### src/rtl/hist_pkg.sv
// Shared definitions for the histogram range tracker and the 14-to-8 bit scaler.
package hist_pkg;

    localparam int PIX_W  = 14;
    localparam int COEF_W = 18;
    localparam logic [PIX_W-1:0] PIX_MAX = 14'h3FFF;

    typedef enum logic {
        ACCUM = 1'b0,
        LATCH = 1'b1
    } hist_state_e;

endpackage

### src/rtl/hist_iir_step.sv
// One coefficient's low-pass update toward a new target, clamped to a floor.
// Only instantiated when HIST_RANGE_IIR_EN is defined.
module hist_iir_step
    import hist_pkg::*;
#(
    parameter int SHIFT   = 3,
    parameter int MIN_VAL = 0
) (
    input  logic [PIX_W-1:0] cur,
    input  logic [PIX_W-1:0] target,
    output logic [PIX_W-1:0] result
);

    localparam logic signed [18:0] MIN_S = 19'(MIN_VAL);

    logic signed [18:0] diff;
    logic signed [18:0] step;
    logic signed [18:0] sum;
    logic [4:0]         sum_unused_hi;

    // The sum always lies between cur and target, so it fits back into 14 bits.
    always_comb begin
        diff   = $signed({5'b0, target}) - $signed({5'b0, cur});
        step   = diff >>> SHIFT;
        sum    = $signed({5'b0, cur}) + step;
        result = (sum < MIN_S) ? MIN_S[PIX_W-1:0] : sum[PIX_W-1:0];
    end

    assign sum_unused_hi = sum[18:14];

endmodule

### src/rtl/hist_range_tracker.sv
// Tracks per-frame pixel min/max and publishes add/div coefficients for the scaler.
// Optional smoothing of the published values is enabled with HIST_RANGE_IIR_EN.
module hist_range_tracker
    import hist_pkg::*;
#(
    parameter int MIN_SPAN    = 64,
    parameter int DEFAULT_DIV = 16383,
    parameter int IIR_SHIFT   = 3
) (
    input  logic              clk,
    input  logic              srst,
    input  logic [PIX_W-1:0]  din,
    input  logic              din_valid,
    output logic              din_rdy,
    input  logic              din_last,
    output logic [COEF_W-1:0] add,
    output logic [COEF_W-1:0] div,
    output logic              range_valid,
    output logic [15:0]       frame_cnt,
    output logic              dbg_state
);

    localparam logic [PIX_W-1:0] MIN_SPAN_W    = PIX_W'(MIN_SPAN);
    localparam logic [PIX_W-1:0] DEFAULT_DIV_W = PIX_W'(DEFAULT_DIV);

    // Handshake: a pixel (and its din_last) is consumed on a rising edge where
    // din_valid and din_rdy are both high; din_rdy does not depend on din_valid.
    hist_state_e      state_q, state_d;
    logic [PIX_W-1:0] min_q, min_d;
    logic [PIX_W-1:0] max_q, max_d;
    logic [PIX_W-1:0] add_q, add_d;
    logic [PIX_W-1:0] div_q, div_d;
    logic             range_valid_q, range_valid_d;
    logic [15:0]      frame_cnt_q, frame_cnt_d;
    logic             din_rdy_q, din_rdy_d;

    logic             accept;
    logic [PIX_W-1:0] span_raw;
    logic [PIX_W-1:0] span;
    logic [PIX_W-1:0] pub_add;
    logic [PIX_W-1:0] pub_div;

    assign accept   = din_valid & din_rdy_q;
    assign span_raw = max_q - min_q;
    assign span     = (span_raw < MIN_SPAN_W) ? MIN_SPAN_W : span_raw;

`ifdef HIST_RANGE_IIR_EN
    logic             primed_q, primed_d;
    logic [PIX_W-1:0] iir_add;
    logic [PIX_W-1:0] iir_div;

    hist_iir_step #(.SHIFT(IIR_SHIFT), .MIN_VAL(0)) u_iir_add (
        .cur    (add_q),
        .target (min_q),
        .result (iir_add)
    );

    hist_iir_step #(.SHIFT(IIR_SHIFT), .MIN_VAL(MIN_SPAN)) u_iir_div (
        .cur    (div_q),
        .target (span),
        .result (iir_div)
    );

    // The first frame after reset has no history to blend with.
    assign pub_add  = primed_q ? iir_add : min_q;
    assign pub_div  = primed_q ? iir_div : span;
    assign primed_d = primed_q | (state_q == LATCH);

    always_ff @(posedge clk) begin
        if (srst) primed_q <= 1'b0;
        else      primed_q <= primed_d;
    end
`else
    assign pub_add = min_q;
    assign pub_div = span;
`endif

    always_comb begin
        state_d       = state_q;
        min_d         = min_q;
        max_d         = max_q;
        add_d         = add_q;
        div_d         = div_q;
        range_valid_d = 1'b0;
        frame_cnt_d   = frame_cnt_q;
        din_rdy_d     = din_rdy_q;
        case (state_q)
            ACCUM: begin
                din_rdy_d = 1'b1;
                if (accept) begin
                    min_d = (din < min_q) ? din : min_q;
                    max_d = (din > max_q) ? din : max_q;
                    if (din_last) begin
                        state_d   = LATCH;
                        din_rdy_d = 1'b0;
                    end
                end
            end
            LATCH: begin
                add_d         = pub_add;
                div_d         = pub_div;
                range_valid_d = 1'b1;
                frame_cnt_d   = frame_cnt_q + 16'd1;
                min_d         = PIX_MAX;
                max_d         = '0;
                state_d       = ACCUM;
                din_rdy_d     = 1'b1;
            end
            default: state_d = ACCUM;
        endcase
    end

    always_ff @(posedge clk) begin
        if (srst) begin
            state_q       <= ACCUM;
            min_q         <= PIX_MAX;
            max_q         <= '0;
            add_q         <= '0;
            div_q         <= DEFAULT_DIV_W;
            range_valid_q <= 1'b0;
            frame_cnt_q   <= '0;
            din_rdy_q     <= 1'b0;
        end else begin
            state_q       <= state_d;
            min_q         <= min_d;
            max_q         <= max_d;
            add_q         <= add_d;
            div_q         <= div_d;
            range_valid_q <= range_valid_d;
            frame_cnt_q   <= frame_cnt_d;
            din_rdy_q     <= din_rdy_d;
        end
    end

    assign din_rdy     = din_rdy_q;
    assign add         = {4'h0, add_q};
    assign div         = {4'h0, div_q};
    assign range_valid = range_valid_q;
    assign frame_cnt   = frame_cnt_q;
    assign dbg_state   = state_q;

endmodule

### config.mk
export PLATFORM = ihp-sg13g2
export DESIGN_NAME = hist_range_tracker
export DESIGN_NICKNAME = d
export VERILOG_FILES = /design/src/rtl/hist_pkg.sv /design/src/rtl/hist_iir_step.sv /design/src/rtl/hist_range_tracker.sv
export SDC_FILE = /design/constraint.sdc
export NUM_CORES = 1
export LEC_CHECK = 0
export ABC_AREA = 1
export CAP_MARGIN = 20
export CORE_MARGIN = 20
export CORE_UTILIZATION = 40
export CTS_CLUSTER_SIZE = 6
export DETAILED_ROUTE_END_ITERATION = 8
export DONT_BUFFER_PORTS = 1
export MAX_ROUTING_LAYER = Metal4
export PLACE_DENSITY = 0.54
export RECOVER_POWER = 100
export SETUP_SLACK_MARGIN = 0.02
export SYNTH_ARGS = -nofsm -noshare
export SYNTH_HDL_FRONTEND = slang
export SYNTH_HIERARCHICAL = 1
export SYNTH_SLANG_ARGS = --single-unit
### constraint.sdc
create_clock -name clk -period 2.63 [get_ports clk]
set_clock_uncertainty 0.1 [all_clocks]
set_input_delay 0.6575 -clock clk [delete_from_list [all_inputs] [get_ports clk]]
set_output_delay 0.6575 -clock clk [all_outputs]
set_load 0.02 [all_outputs]
==> key figures, run 1 <==
Power
  • Internal Pwr Total: 2.10 mW
  • Part of the total power dissipated in sequential elements: 61.0%
  • Cell leakage power: 642 nW
  • Total power density per cell area: 311 nW/µm²
  • Switching part of the total power: 19.8%
  • Share of total power in the clock network: 29.9%
  • Overall power after layout: 2.62 mW
  • Power share of the combinational group: 9.0%
  • Net switching power: 519 µW
  • Peak supply drop: 5.44 mV

Finish
  • Final Core Density: 46.2%
  • Ratio of cells with drive above 1 in the final layout: 11.4%
  • # fillers: 1,135
  • Area Overhead vs Synth: 10.2%
  • Post-route non-filler standard cell count: 612
  • Design Area, Final: 8430 µm²
  • Ant diodes: 0
  • Total number of nets in the final design: 627

Global route
  • Pin count of the biggest net entering global routing: 24
  • First-pass GRT wire length: 22,300 µm
  • Via count of the first global-routing pass: 3,451
  • Leftover overflow at the end of global routing: 0
  • GR Util All Layers: 8.80%
  • Antenna violations before repair: 0

Synthesis
  • Main synth FF type: sg13g2_dfrbpq_1
  • Avg Synthesized Cell Area: 14.7 µm²
  • Cell accounting for the most synthesized area: sg13g2_dfrbpq_1
  • Synthesized instance count: 519
  • #FFs+latches synth: 75
  • Main area contributors after synthesis: sg13g2_dfrbpq_1 (48%), sg13g2_o21ai_1 (5.7%), sg13g2_nand2_2 (5.6%)
  • Most instantiated library cell after synthesis: sg13g2_dfrbpq_1
  • Count of different cell masters after synthesis: 33
  • Total of warnings raised by yosys: 3
  • Fraction of the yosys area taken by sequential cells: 48.0%
  • Cell Area, Synth: 7650 µm²
  • Synth top cells by count: sg13g2_dfrbpq_1 (75), sg13g2_inv_1 (61), sg13g2_nor2_1 (55), sg13g2_nand2_1 (53), sg13g2_o21ai_1 (48)
  • Share of Yosys cell area claimed by the top area cell type: 48.0%

Worst setup path
  • Crit path max-delay cell type: sg13g2_dfrbpq_1
  • CP dominant cell by count: sg13g2_inv_4
  • CP arrival: 2.37 ns
  • Worst reg2reg path startpoint: frame_cnt[0]$_SDFFE_PP0P_
  • Number of cell instances on the worst register-to-register path: 32
  • Critical Path End Type: register
  • Startpoint type of the worst setup path: register
  • Critical-path maximum fanout: 3
  • Critical path origin: frame_cnt[0]$_SDFFE_PP0P_
  • Slowest Stage Delay on Critical Path: 0.25 ns
  • Worst Setup Path Type: register to register
  • Critical Path RT: 2.74 ns

Routing
  • DR vias: 3,376
  • Detailed-router iteration count before antenna repair: 4
  • Drt first-iter violations: 121
  • Number of nets with antenna violations after routing: 0
  • Wire length reported by the detailed router: 14,500 µm
  • DR WL/cell: 23.7 µm
  • Final routed DRC violation total: 0
  • Routed via count divided by cell count: 5.52

Clock tree
  • Clock Root Buffer: sg13g2_buf_4
  • Post-CTS setup buffer count: 0
  • Bufs on Longest Clock Path: 2
  • H-tree levels: 4
  • Clock tree sinks: 75
  • Count of hold buffers inserted by post-cts repair: 0
  • Clock network latency to the later pin of the worst-skew pair: 0.34 ns
  • Cts repair resizes: 0
  • TritonCTS clock tree: built
  • Clock transition at the register clock pins on the worst setup and hold paths after CTS: 0.03 ns
  • Total CTS buffers: 17

Floorplan
  • Effective utilization at floorplan: 42.0%
  • I/O pin cnt: 73
  • Row count: 35
  • Taps Inserted: 0
  • Die span in y: 178 µm
  • Die span in x: 178 µm
  • Total die area: 31,800 µm²
  • Area of the core: 18,200 µm²

Placed design
  • Port Buffers: 0
  • Final estimated routing congestion in global placement: 0.641
  • Placed standard-cell area: 8070 µm²
  • DP Cell Count: 590
  • Worst setup timing slack at the placement stage: 0.152 ns
  • Detail Placement HPWL: 11,500 µm

Timing
  • Setup_tns: 0 ns
  • Hold WS: 0.248 ns
  • Endpoints failing setup: 0
  • Slew HR: 84.0%
  • Fraction of the cycle the final worst path needs: 86.3%
  • Worst slew pin tran: 0.401 ns
  • Max Clk Rate: 0.441 GHz
  • Unrepaired setup endpoints after global routing: no
  • Pins over their fanout limit: 1
  • Max-slew violations: 0
  • Worst setup slack after layout: 0.361 ns
  • Final-report hold violation count: 0
  • Min Clock Period, post-route: 2.27 ns

Outcome
  • Result of the run: complete, but fails checks
  • Violations in the final reports: fanout limit

Hold path
  • Tightest Hold Check Type: register to register
  • Hold Path Cell Cnt: 2
  • Hold path startpoint: min_q[1]$_SDFFE_PP1P_

Run
  • Max-cap check violation count: 0
==> state kept, by name (all words and copies together) (netlist names) <==
name,cells
range_valid,1
add_q,14
frame_cnt,16
din_rdy,1
dbg_state,1
min_q,14
div_q,14
max_q,14
==> power groups by stage <==
stage / Combinational [mW] / Sequential (mW) / Clock (mW)
after floorplan: 0.206 / 1.60 / 0
after global placement: 0.237 / 1.61 / 0
after detailed placement: 0.239 / 1.61 / 0
after CTS: 0.240 / 1.60 / 0.802
after global routing: 0.270 / 1.60 / 0.853
final: 0.236 / 1.60 / 0.784
==> cell families after synthesis <==
kind of cell	after synthesis	share of synthesized area, %
other	2	0.190
XOR/XNOR	19	3.61
AND/OR/NAND/NOR	201	22.7
buffers and inverters	107	10.6
AO/OA/AOI/OAI	115	14.9
flip-flops	75	48.0
==> cell usage in the layout (no fill, tap or decap) <==
cell type | netlist | final
sg13g2_tiehi | 1 | 75
sg13g2_nor4_1 | 1 | 2
sg13g2_buf_8 | 5 | 16
sg13g2_nor2b_1 | 5 | 6
sg13g2_a221oi_1 | 1 | 1
sg13g2_tielo | 1 | 8
sg13g2_a21oi_1 | 29 | 29
sg13g2_inv_2 | 6 | 5
sg13g2_inv_4 | 12 | 12
sg13g2_nor2_1 | 55 | 56
sg13g2_a21oi_2 | 6 | 6
sg13g2_nand2b_1 | 2 | 2
sg13g2_xor2_1 | 6 | 6
sg13g2_a22oi_1 | 31 | 31
sg13g2_and3_1 | 1 | 1
sg13g2_xnor2_1 | 13 | 13
sg13g2_nor2_2 | 4 | 3
sg13g2_nand2_1 | 53 | 66
sg13g2_dfrbpq_1 | 75 | 75
sg13g2_nand3b_1 | 2 | 2
sg13g2_nand3_1 | 12 | 12
sg13g2_nor3_1 | 20 | 20
sg13g2_inv_8 | 1 | 1
sg13g2_and2_1 | 4 | 4
sg13g2_nand4_1 | 1 | 1
sg13g2_inv_1 | 61 | 67
sg13g2_buf_1 | 20 | 17
sg13g2_nand2_2 | 39 | 26
sg13g2_buf_4 | 1 | 1
sg13g2_o21ai_1 | 48 | 48
==> worst paths after layout <==
path / endpoint / slack (ns)
worst min-delay path: add_q[1]$_SDFFE_PP0P_ / 0.25
worst min register to register: add_q[1]$_SDFFE_PP0P_ / 0.25
worst max-delay path: frame_cnt[15]$_SDFFE_PP0P_ / 0.36
worst max register to register: frame_cnt[15]$_SDFFE_PP0P_ / 0.36
==> cell type report <==
cell class              instances  area (µm²)  area share, %
clock buffers                  17         392           4.65
clock inverters                 5        27.2          0.323
inverters                      80         523           6.20
multi-input cells             335        3080           36.6
flip-flops and latches         75        3670           43.6
tie cells                      83         602           7.15
repair buffers                 17         123           1.46
==> critical path, delay by kind of cell, from the launching register on <==
family | cells | cell delay, ns
buffers and inverters | 15 | 0.60
and+or+nand+nor | 17 | 1.16
DFF | 1 | 0.25
==> routing by layer <==
layer / routed length, µm / vias to the layer above / GRT usage [%]
Metal1: - / 1827 / -
Metal2: 7260 / 1489 / 14.8
Metal3: 6940 / 60 / 10.9
Metal5: 0 / - / -
Metal4: 304 / 0 / 0.144
No activity file was read; power rests on OpenSTA's default activity.
==> inputs of run 2 (changes only) <==
==> constraint.sdc (replaced) <==
create_clock -name clk -period 2.63 [get_ports clk]
set_clock_uncertainty 0.1 [all_clocks]
set_input_delay 0 -clock clk [delete_from_list [all_inputs] [get_ports clk]]
set_output_delay 0 -clock clk [all_outputs]
set_load 0.02 [all_outputs]
==> key figures, run 2 (synthesized netlist as in run 1, its figures left out) <==
Timing
  • Endpoints failing setup: 0
  • Worst slew pin tran: 0.371 ns
  • Hold WS: 0.0321 ns
  • Slew HR: 85.2%
  • Max Clk Rate: 0.442 GHz
  • Final-report hold violation count: 0
  • Fraction of the cycle the final worst path needs: 86.0%
  • Pins over their fanout limit: 1
  • Min Clock Period, post-route: 2.26 ns
  • Unrepaired setup endpoints after global routing: no
  • Max-slew violations: 0
  • Setup_tns: 0 ns

Global route
  • First-pass GRT wire length: 24,100 µm
  • Leftover overflow at the end of global routing: 0
  • GR Util All Layers: 9.45%
  • Via count of the first global-routing pass: 3,598
  • Antenna violations before repair: 0
  • Pin count of the biggest net entering global routing: 24

Worst setup path
  • Worst Setup Path Type: register to register
  • Buffers & Inverters on Critical Path: 15
  • CP top delay family: simple AND/OR/NAND/NOR gates
  • Crit path max-delay cell type: sg13g2_dfrbpq_1
  • Critical Path RT: 2.74 ns
  • CP arrival: 2.37 ns
  • Slowest Stage Delay on Critical Path: 0.25 ns
  • Critical-path maximum fanout: 3
  • Startpoint type of the worst setup path: register
  • Reg2reg setup slack: 0.37 ns
  • CP dominant cell by count: sg13g2_inv_4
  • Critical Path End Type: register

Routing
  • Drt first-iter violations: 159
  • DR vias: 3,496
  • Routed via count divided by cell count: 5.54
  • Final routed DRC violation total: 0
  • Wire length reported by the detailed router: 15,400 µm
  • DR WL/cell: 24.4 µm
  • Number of nets with antenna violations after routing: 0
  • Detailed-router iteration count before antenna repair: 4

Floorplan
  • Area of the core: 18,200 µm²
  • Die span in x: 178 µm
  • Taps Inserted: 0
  • Row count: 35
  • Die span in y: 178 µm
  • Total die area: 31,800 µm²
  • I/O pin cnt: 73
  • Effective utilization at floorplan: 42.0%

Clock tree
  • H-tree levels: 4
  • Cts repair resizes: 0
  • Clock network latency to the later pin of the worst-skew pair: 0.34 ns
  • Clock transition at the register clock pins on the worst setup and hold paths after CTS: 0.03 ns
  • Count of hold buffers inserted by post-cts repair: 18
  • Post-CTS setup buffer count: 0
  • Total CTS buffers: 17
  • Bufs on Longest Clock Path: 2
  • Clock Root Buffer: sg13g2_buf_4
  • Clock tree sinks: 75
  • TritonCTS clock tree: built

Power
  • Overall power after layout: 2.63 mW
  • Peak supply drop: 3.51 mV
  • Total power density per cell area: 302 nW/µm²
  • Cell leakage power: 626 nW

Finish
  • Ratio of cells with drive above 1 in the final layout: 10.8%
  • Ant diodes: 0
  • Area Overhead vs Synth: 14.0%
  • Total number of nets in the final design: 646
  • Number of flip-flops in the largest register: 16
  • Top library cells by usage in the layout, fill and taps aside: sg13g2_dfrbpq_1 (75), sg13g2_tiehi (75), sg13g2_nand2_1 (69)

Placed design
  • Detail Placement HPWL: 11,700 µm
  • Final estimated routing congestion in global placement: 0.637
  • Port Buffers: 0

Outcome
  • Result of the run: complete, but fails checks
  • Violations in the final reports: fanout limit

Run
  • Max-cap check violation count: 0

Hold path
  • Tightest Hold Check Type: primary input to register
==> run 2: final cells by class <==
class | instances | area [µm²]
clock buffer | 17 | 392
clock inverter | 5 | 27.2
fill | 1132 | 9510
inverter | 80 | 523
multi-input combinational | 335 | 3080
sequential | 75 | 3670
tie | 83 | 602
timing repair buffer | 36 | 425
==> run 2: routing by layer <==
metal | vias up | routed length, µm | track usage, %
Metal5 | - | 0 | -
Metal4 | 0 | 164 | 0
Metal3 | 43 | 7190 | 11.3
Metal2 | 1592 | 8060 | 16.5
Metal1 | 1861 | - | -
==> run 2: path summary, 6_finish.rpt <==
path | start | to | cells after the start
setup reg to reg | frame_cnt[0]$_SDFFE_PP0P_ | frame_cnt[15]$_SDFFE_PP0P_ | 32
hold / removal | din[13] | max_q[5]$_SDFFE_PP0P_ | 5
hold reg to reg | min_q[1]$_SDFFE_PP1P_ | add_q[1]$_SDFFE_PP0P_ | 2
setup / recovery | frame_cnt[0]$_SDFFE_PP0P_ | frame_cnt[15]$_SDFFE_PP0P_ | 32
==> run 2: where the power goes <==
part	total (mW)	switching [mW]	internal (mW)
registers	1.60	0.0416	1.56
logic	0.258	0.166	0.0921
clock network	0.778	0.313	0.464
total	2.63	0.520	2.11
==> run 2: worst min-delay path, delay by kind of cell <==
family,cells,cell delay [ns]
AO/OA/AOI/OAI,2,0.19
buffers and inverters,1,0.13
AND/OR/NAND/NOR,2,0.11
==> run 2: metrics by stage <==
step                setup WS (ns)  instance area [µm²]  utilization (%)  std cells
CTS                         0.514                 8770             48.1        627
finish                      0.369                 8720             47.8        631
global placement            0.547                 8050             44.2        587
detailed placement          0.532                 8050             44.2        587
floorplan                   0.647                 8240                -        600
global route                0.154                 8720             47.8        631
==> inputs of run 3 (changes only) <==
==> constraint.sdc (replaced) <==
create_clock -name clk -period 2.63 [get_ports clk]
set_clock_uncertainty 0.1 [all_clocks]
set_input_delay 0.526 -clock clk [delete_from_list [all_inputs] [get_ports clk]]
set_output_delay 0.526 -clock clk [all_outputs]
set_load 0.02 [all_outputs]
==> key figures, run 3 (synthesized netlist as in run 1, its figures left out) <==
Placed design
  • Port Buffers: 0
  • Placed standard-cell area: 8060 µm²
  • DP Cell Count: 588
  • Detail Placement HPWL: 11,600 µm
  • Final estimated routing congestion in global placement: 0.638

Clock tree
  • Total CTS buffers: 17
  • Count of hold buffers inserted by post-cts repair: 0
  • Clock transition at the register clock pins on the worst setup and hold paths after CTS: 0.03 ns
  • Clock tree sinks: 75
  • TritonCTS clock tree: built
  • Cts repair resizes: 0
  • H-tree levels: 4
  • Clock network latency to the later pin of the worst-skew pair: 0.34 ns
  • Clock Root Buffer: sg13g2_buf_4
  • Bufs on Longest Clock Path: 2
  • Post-CTS setup buffer count: 0

Worst setup path
  • Critical Path End Type: register
  • Startpoint type of the worst setup path: register
  • Critical-path maximum fanout: 7
  • Series of cell instances along the critical path: inv_8 -> nor2_1 -> o21ai_1 -> nand2_2 -> nand2_2 -> nand2_2 -> nand2_2 -> nand2_2 -> nand2_1 -> nand2_2 -> nand3_1 -> nand3_1 -> nand2_2 -> xnor2_1 -> nand2_1 -> nor2_1 -> nand2_2 -> nor2_2 -> nor2b_2 -> nand2_2 -> nand2_2 -> a21oi_2
  • Buffers & Inverters on Critical Path: 1
  • CP top delay family: simple AND/OR/NAND/NOR gates
  • CP arrival: 2.40 ns
  • Slowest Stage Delay on Critical Path: 0.25 ns
  • Crit path max-delay cell type: sg13g2_dfrbpq_1
  • Critical path origin: min_q[0]$_SDFFE_PP1P_
  • Worst Setup Path Type: register to register
  • Critical Path RT: 2.74 ns
  • Worst reg2reg path startpoint: min_q[0]$_SDFFE_PP1P_
  • CP dominant cell by count: sg13g2_nand2_2

Global route
  • First-pass GRT wire length: 22,400 µm
  • Leftover overflow at the end of global routing: 0
  • GR Util All Layers: 8.85%
  • Pin count of the biggest net entering global routing: 24
  • Antenna violations before repair: 0
  • Via count of the first global-routing pass: 3,440

Timing
  • Setup_tns: 0 ns
  • Min Clock Period, post-route: 2.29 ns
  • Unrepaired setup endpoints after global routing: no
  • Worst slew pin tran: 0.361 ns
  • Max-slew violations: 0
  • Max Clk Rate: 0.437 GHz
  • Pins over their fanout limit: 1
  • Final-report hold violation count: 0
  • Endpoints failing setup: 0
  • Fraction of the cycle the final worst path needs: 86.9%
  • Slew HR: 85.6%

Finish
  • Area Overhead vs Synth: 10.1%
  • Final Core Density: 46.2%
  • Design Area, Final: 8420 µm²
  • Total number of nets in the final design: 625
  • Ant diodes: 0
  • Top library cells by usage in the layout, fill and taps aside: sg13g2_dfrbpq_1 (75), sg13g2_tiehi (75), sg13g2_inv_1 (67)
  • Post-route non-filler standard cell count: 610
  • # fillers: 1,141
  • Number of flip-flops in the largest register: 16
  • Ratio of cells with drive above 1 in the final layout: 12.0%

Routing
  • Detailed-router iteration count before antenna repair: 4
  • Wire length reported by the detailed router: 14,400 µm
  • Final routed DRC violation total: 0
  • Routed via count divided by cell count: 5.52
  • Number of nets with antenna violations after routing: 0
  • DR vias: 3,366
  • DR WL/cell: 23.6 µm
  • Drt first-iter violations: 143

Floorplan
  • Taps Inserted: 0
  • I/O pin cnt: 73
  • Total die area: 31,800 µm²
  • Die span in x: 178 µm
  • Area of the core: 18,200 µm²
  • Row count: 35
  • Effective utilization at floorplan: 42.0%
  • Die span in y: 178 µm

Power
  • Peak supply drop: 4.01 mV
  • Total power density per cell area: 309 nW/µm²
  • Cell leakage power: 637 nW
  • Overall power after layout: 2.61 mW

Outcome
  • Result of the run: complete, but fails checks
  • Violations in the final reports: fanout limit

Run
  • Max-cap check violation count: 0

Hold path
  • Hold path startpoint: srst
  • Tightest Hold Check Type: primary input to register
==> run 3: cell count changes in the layout (fill, tap and decap cells not counted), sizes merged <==
cell | previous run | this run
buf | 35 | 32
dlygate4sd3 | 18 | 0
==> run 3: metal layers <==
layer | routed length (µm) | global-route usage, %
Metal2 | 7270 | 15.1
Metal3 | 6890 | 10.8
Metal4 | 254 | 0.0431
Metal5 | 0 | -
==> run 3: area by class of cell <==
cell class                      count  area (µm²)  area share (%)
Clock buffer                       17         392            4.65
Sequential cell                    75        3670            43.6
Inverter                           80         523            6.20
Timing Repair Buffer               15         109            1.29
Tie cell                           83         602            7.15
Clock inverter                      5        27.2           0.323
Multi-Input combinational cell    335        3100            36.8
==> run 3: stage by stage <==
step	setup WS (ns)	hold WS, ns
CTS	0.417	0.133
global placement	0.324	0.240
floorplan	0.647	0.208
global route	0.130	0.0981
finish	0.343	0.142
detailed placement	0.327	0.243
==> run 3: worst paths after layout <==
kind | end | slack, ns | depth (start not counted)
max | div_q[4]$_SDFFE_PP1P_ | 0.34 | 22
min | frame_cnt[3]$_SDFFE_PP0P_ | 0.14 | 1
max reg2reg | div_q[4]$_SDFFE_PP1P_ | 0.34 | 22
min reg2reg | add_q[1]$_SDFFE_PP0P_ | 0.26 | 2
==> run 3: worst reg2reg max path, delay by kind of cell, from the launching register on <==
family | cells | stage delay [ns]
flip-flops | 1 | 0.25
XOR/XNOR | 1 | 0.15
AO/OA/AOI/OAI | 2 | 0.19
buffers and inverters | 1 | 0.04
AND/OR/NAND/NOR | 18 | 1.42
==> run 3: where the power goes <==
part	total (mW)	internal (mW)	switching [mW]
Clock	0.772	0.464	0.307
Combinational	0.237	0.0791	0.158
Sequential	1.60	1.56	0.0412
Total	2.61	2.10	0.506
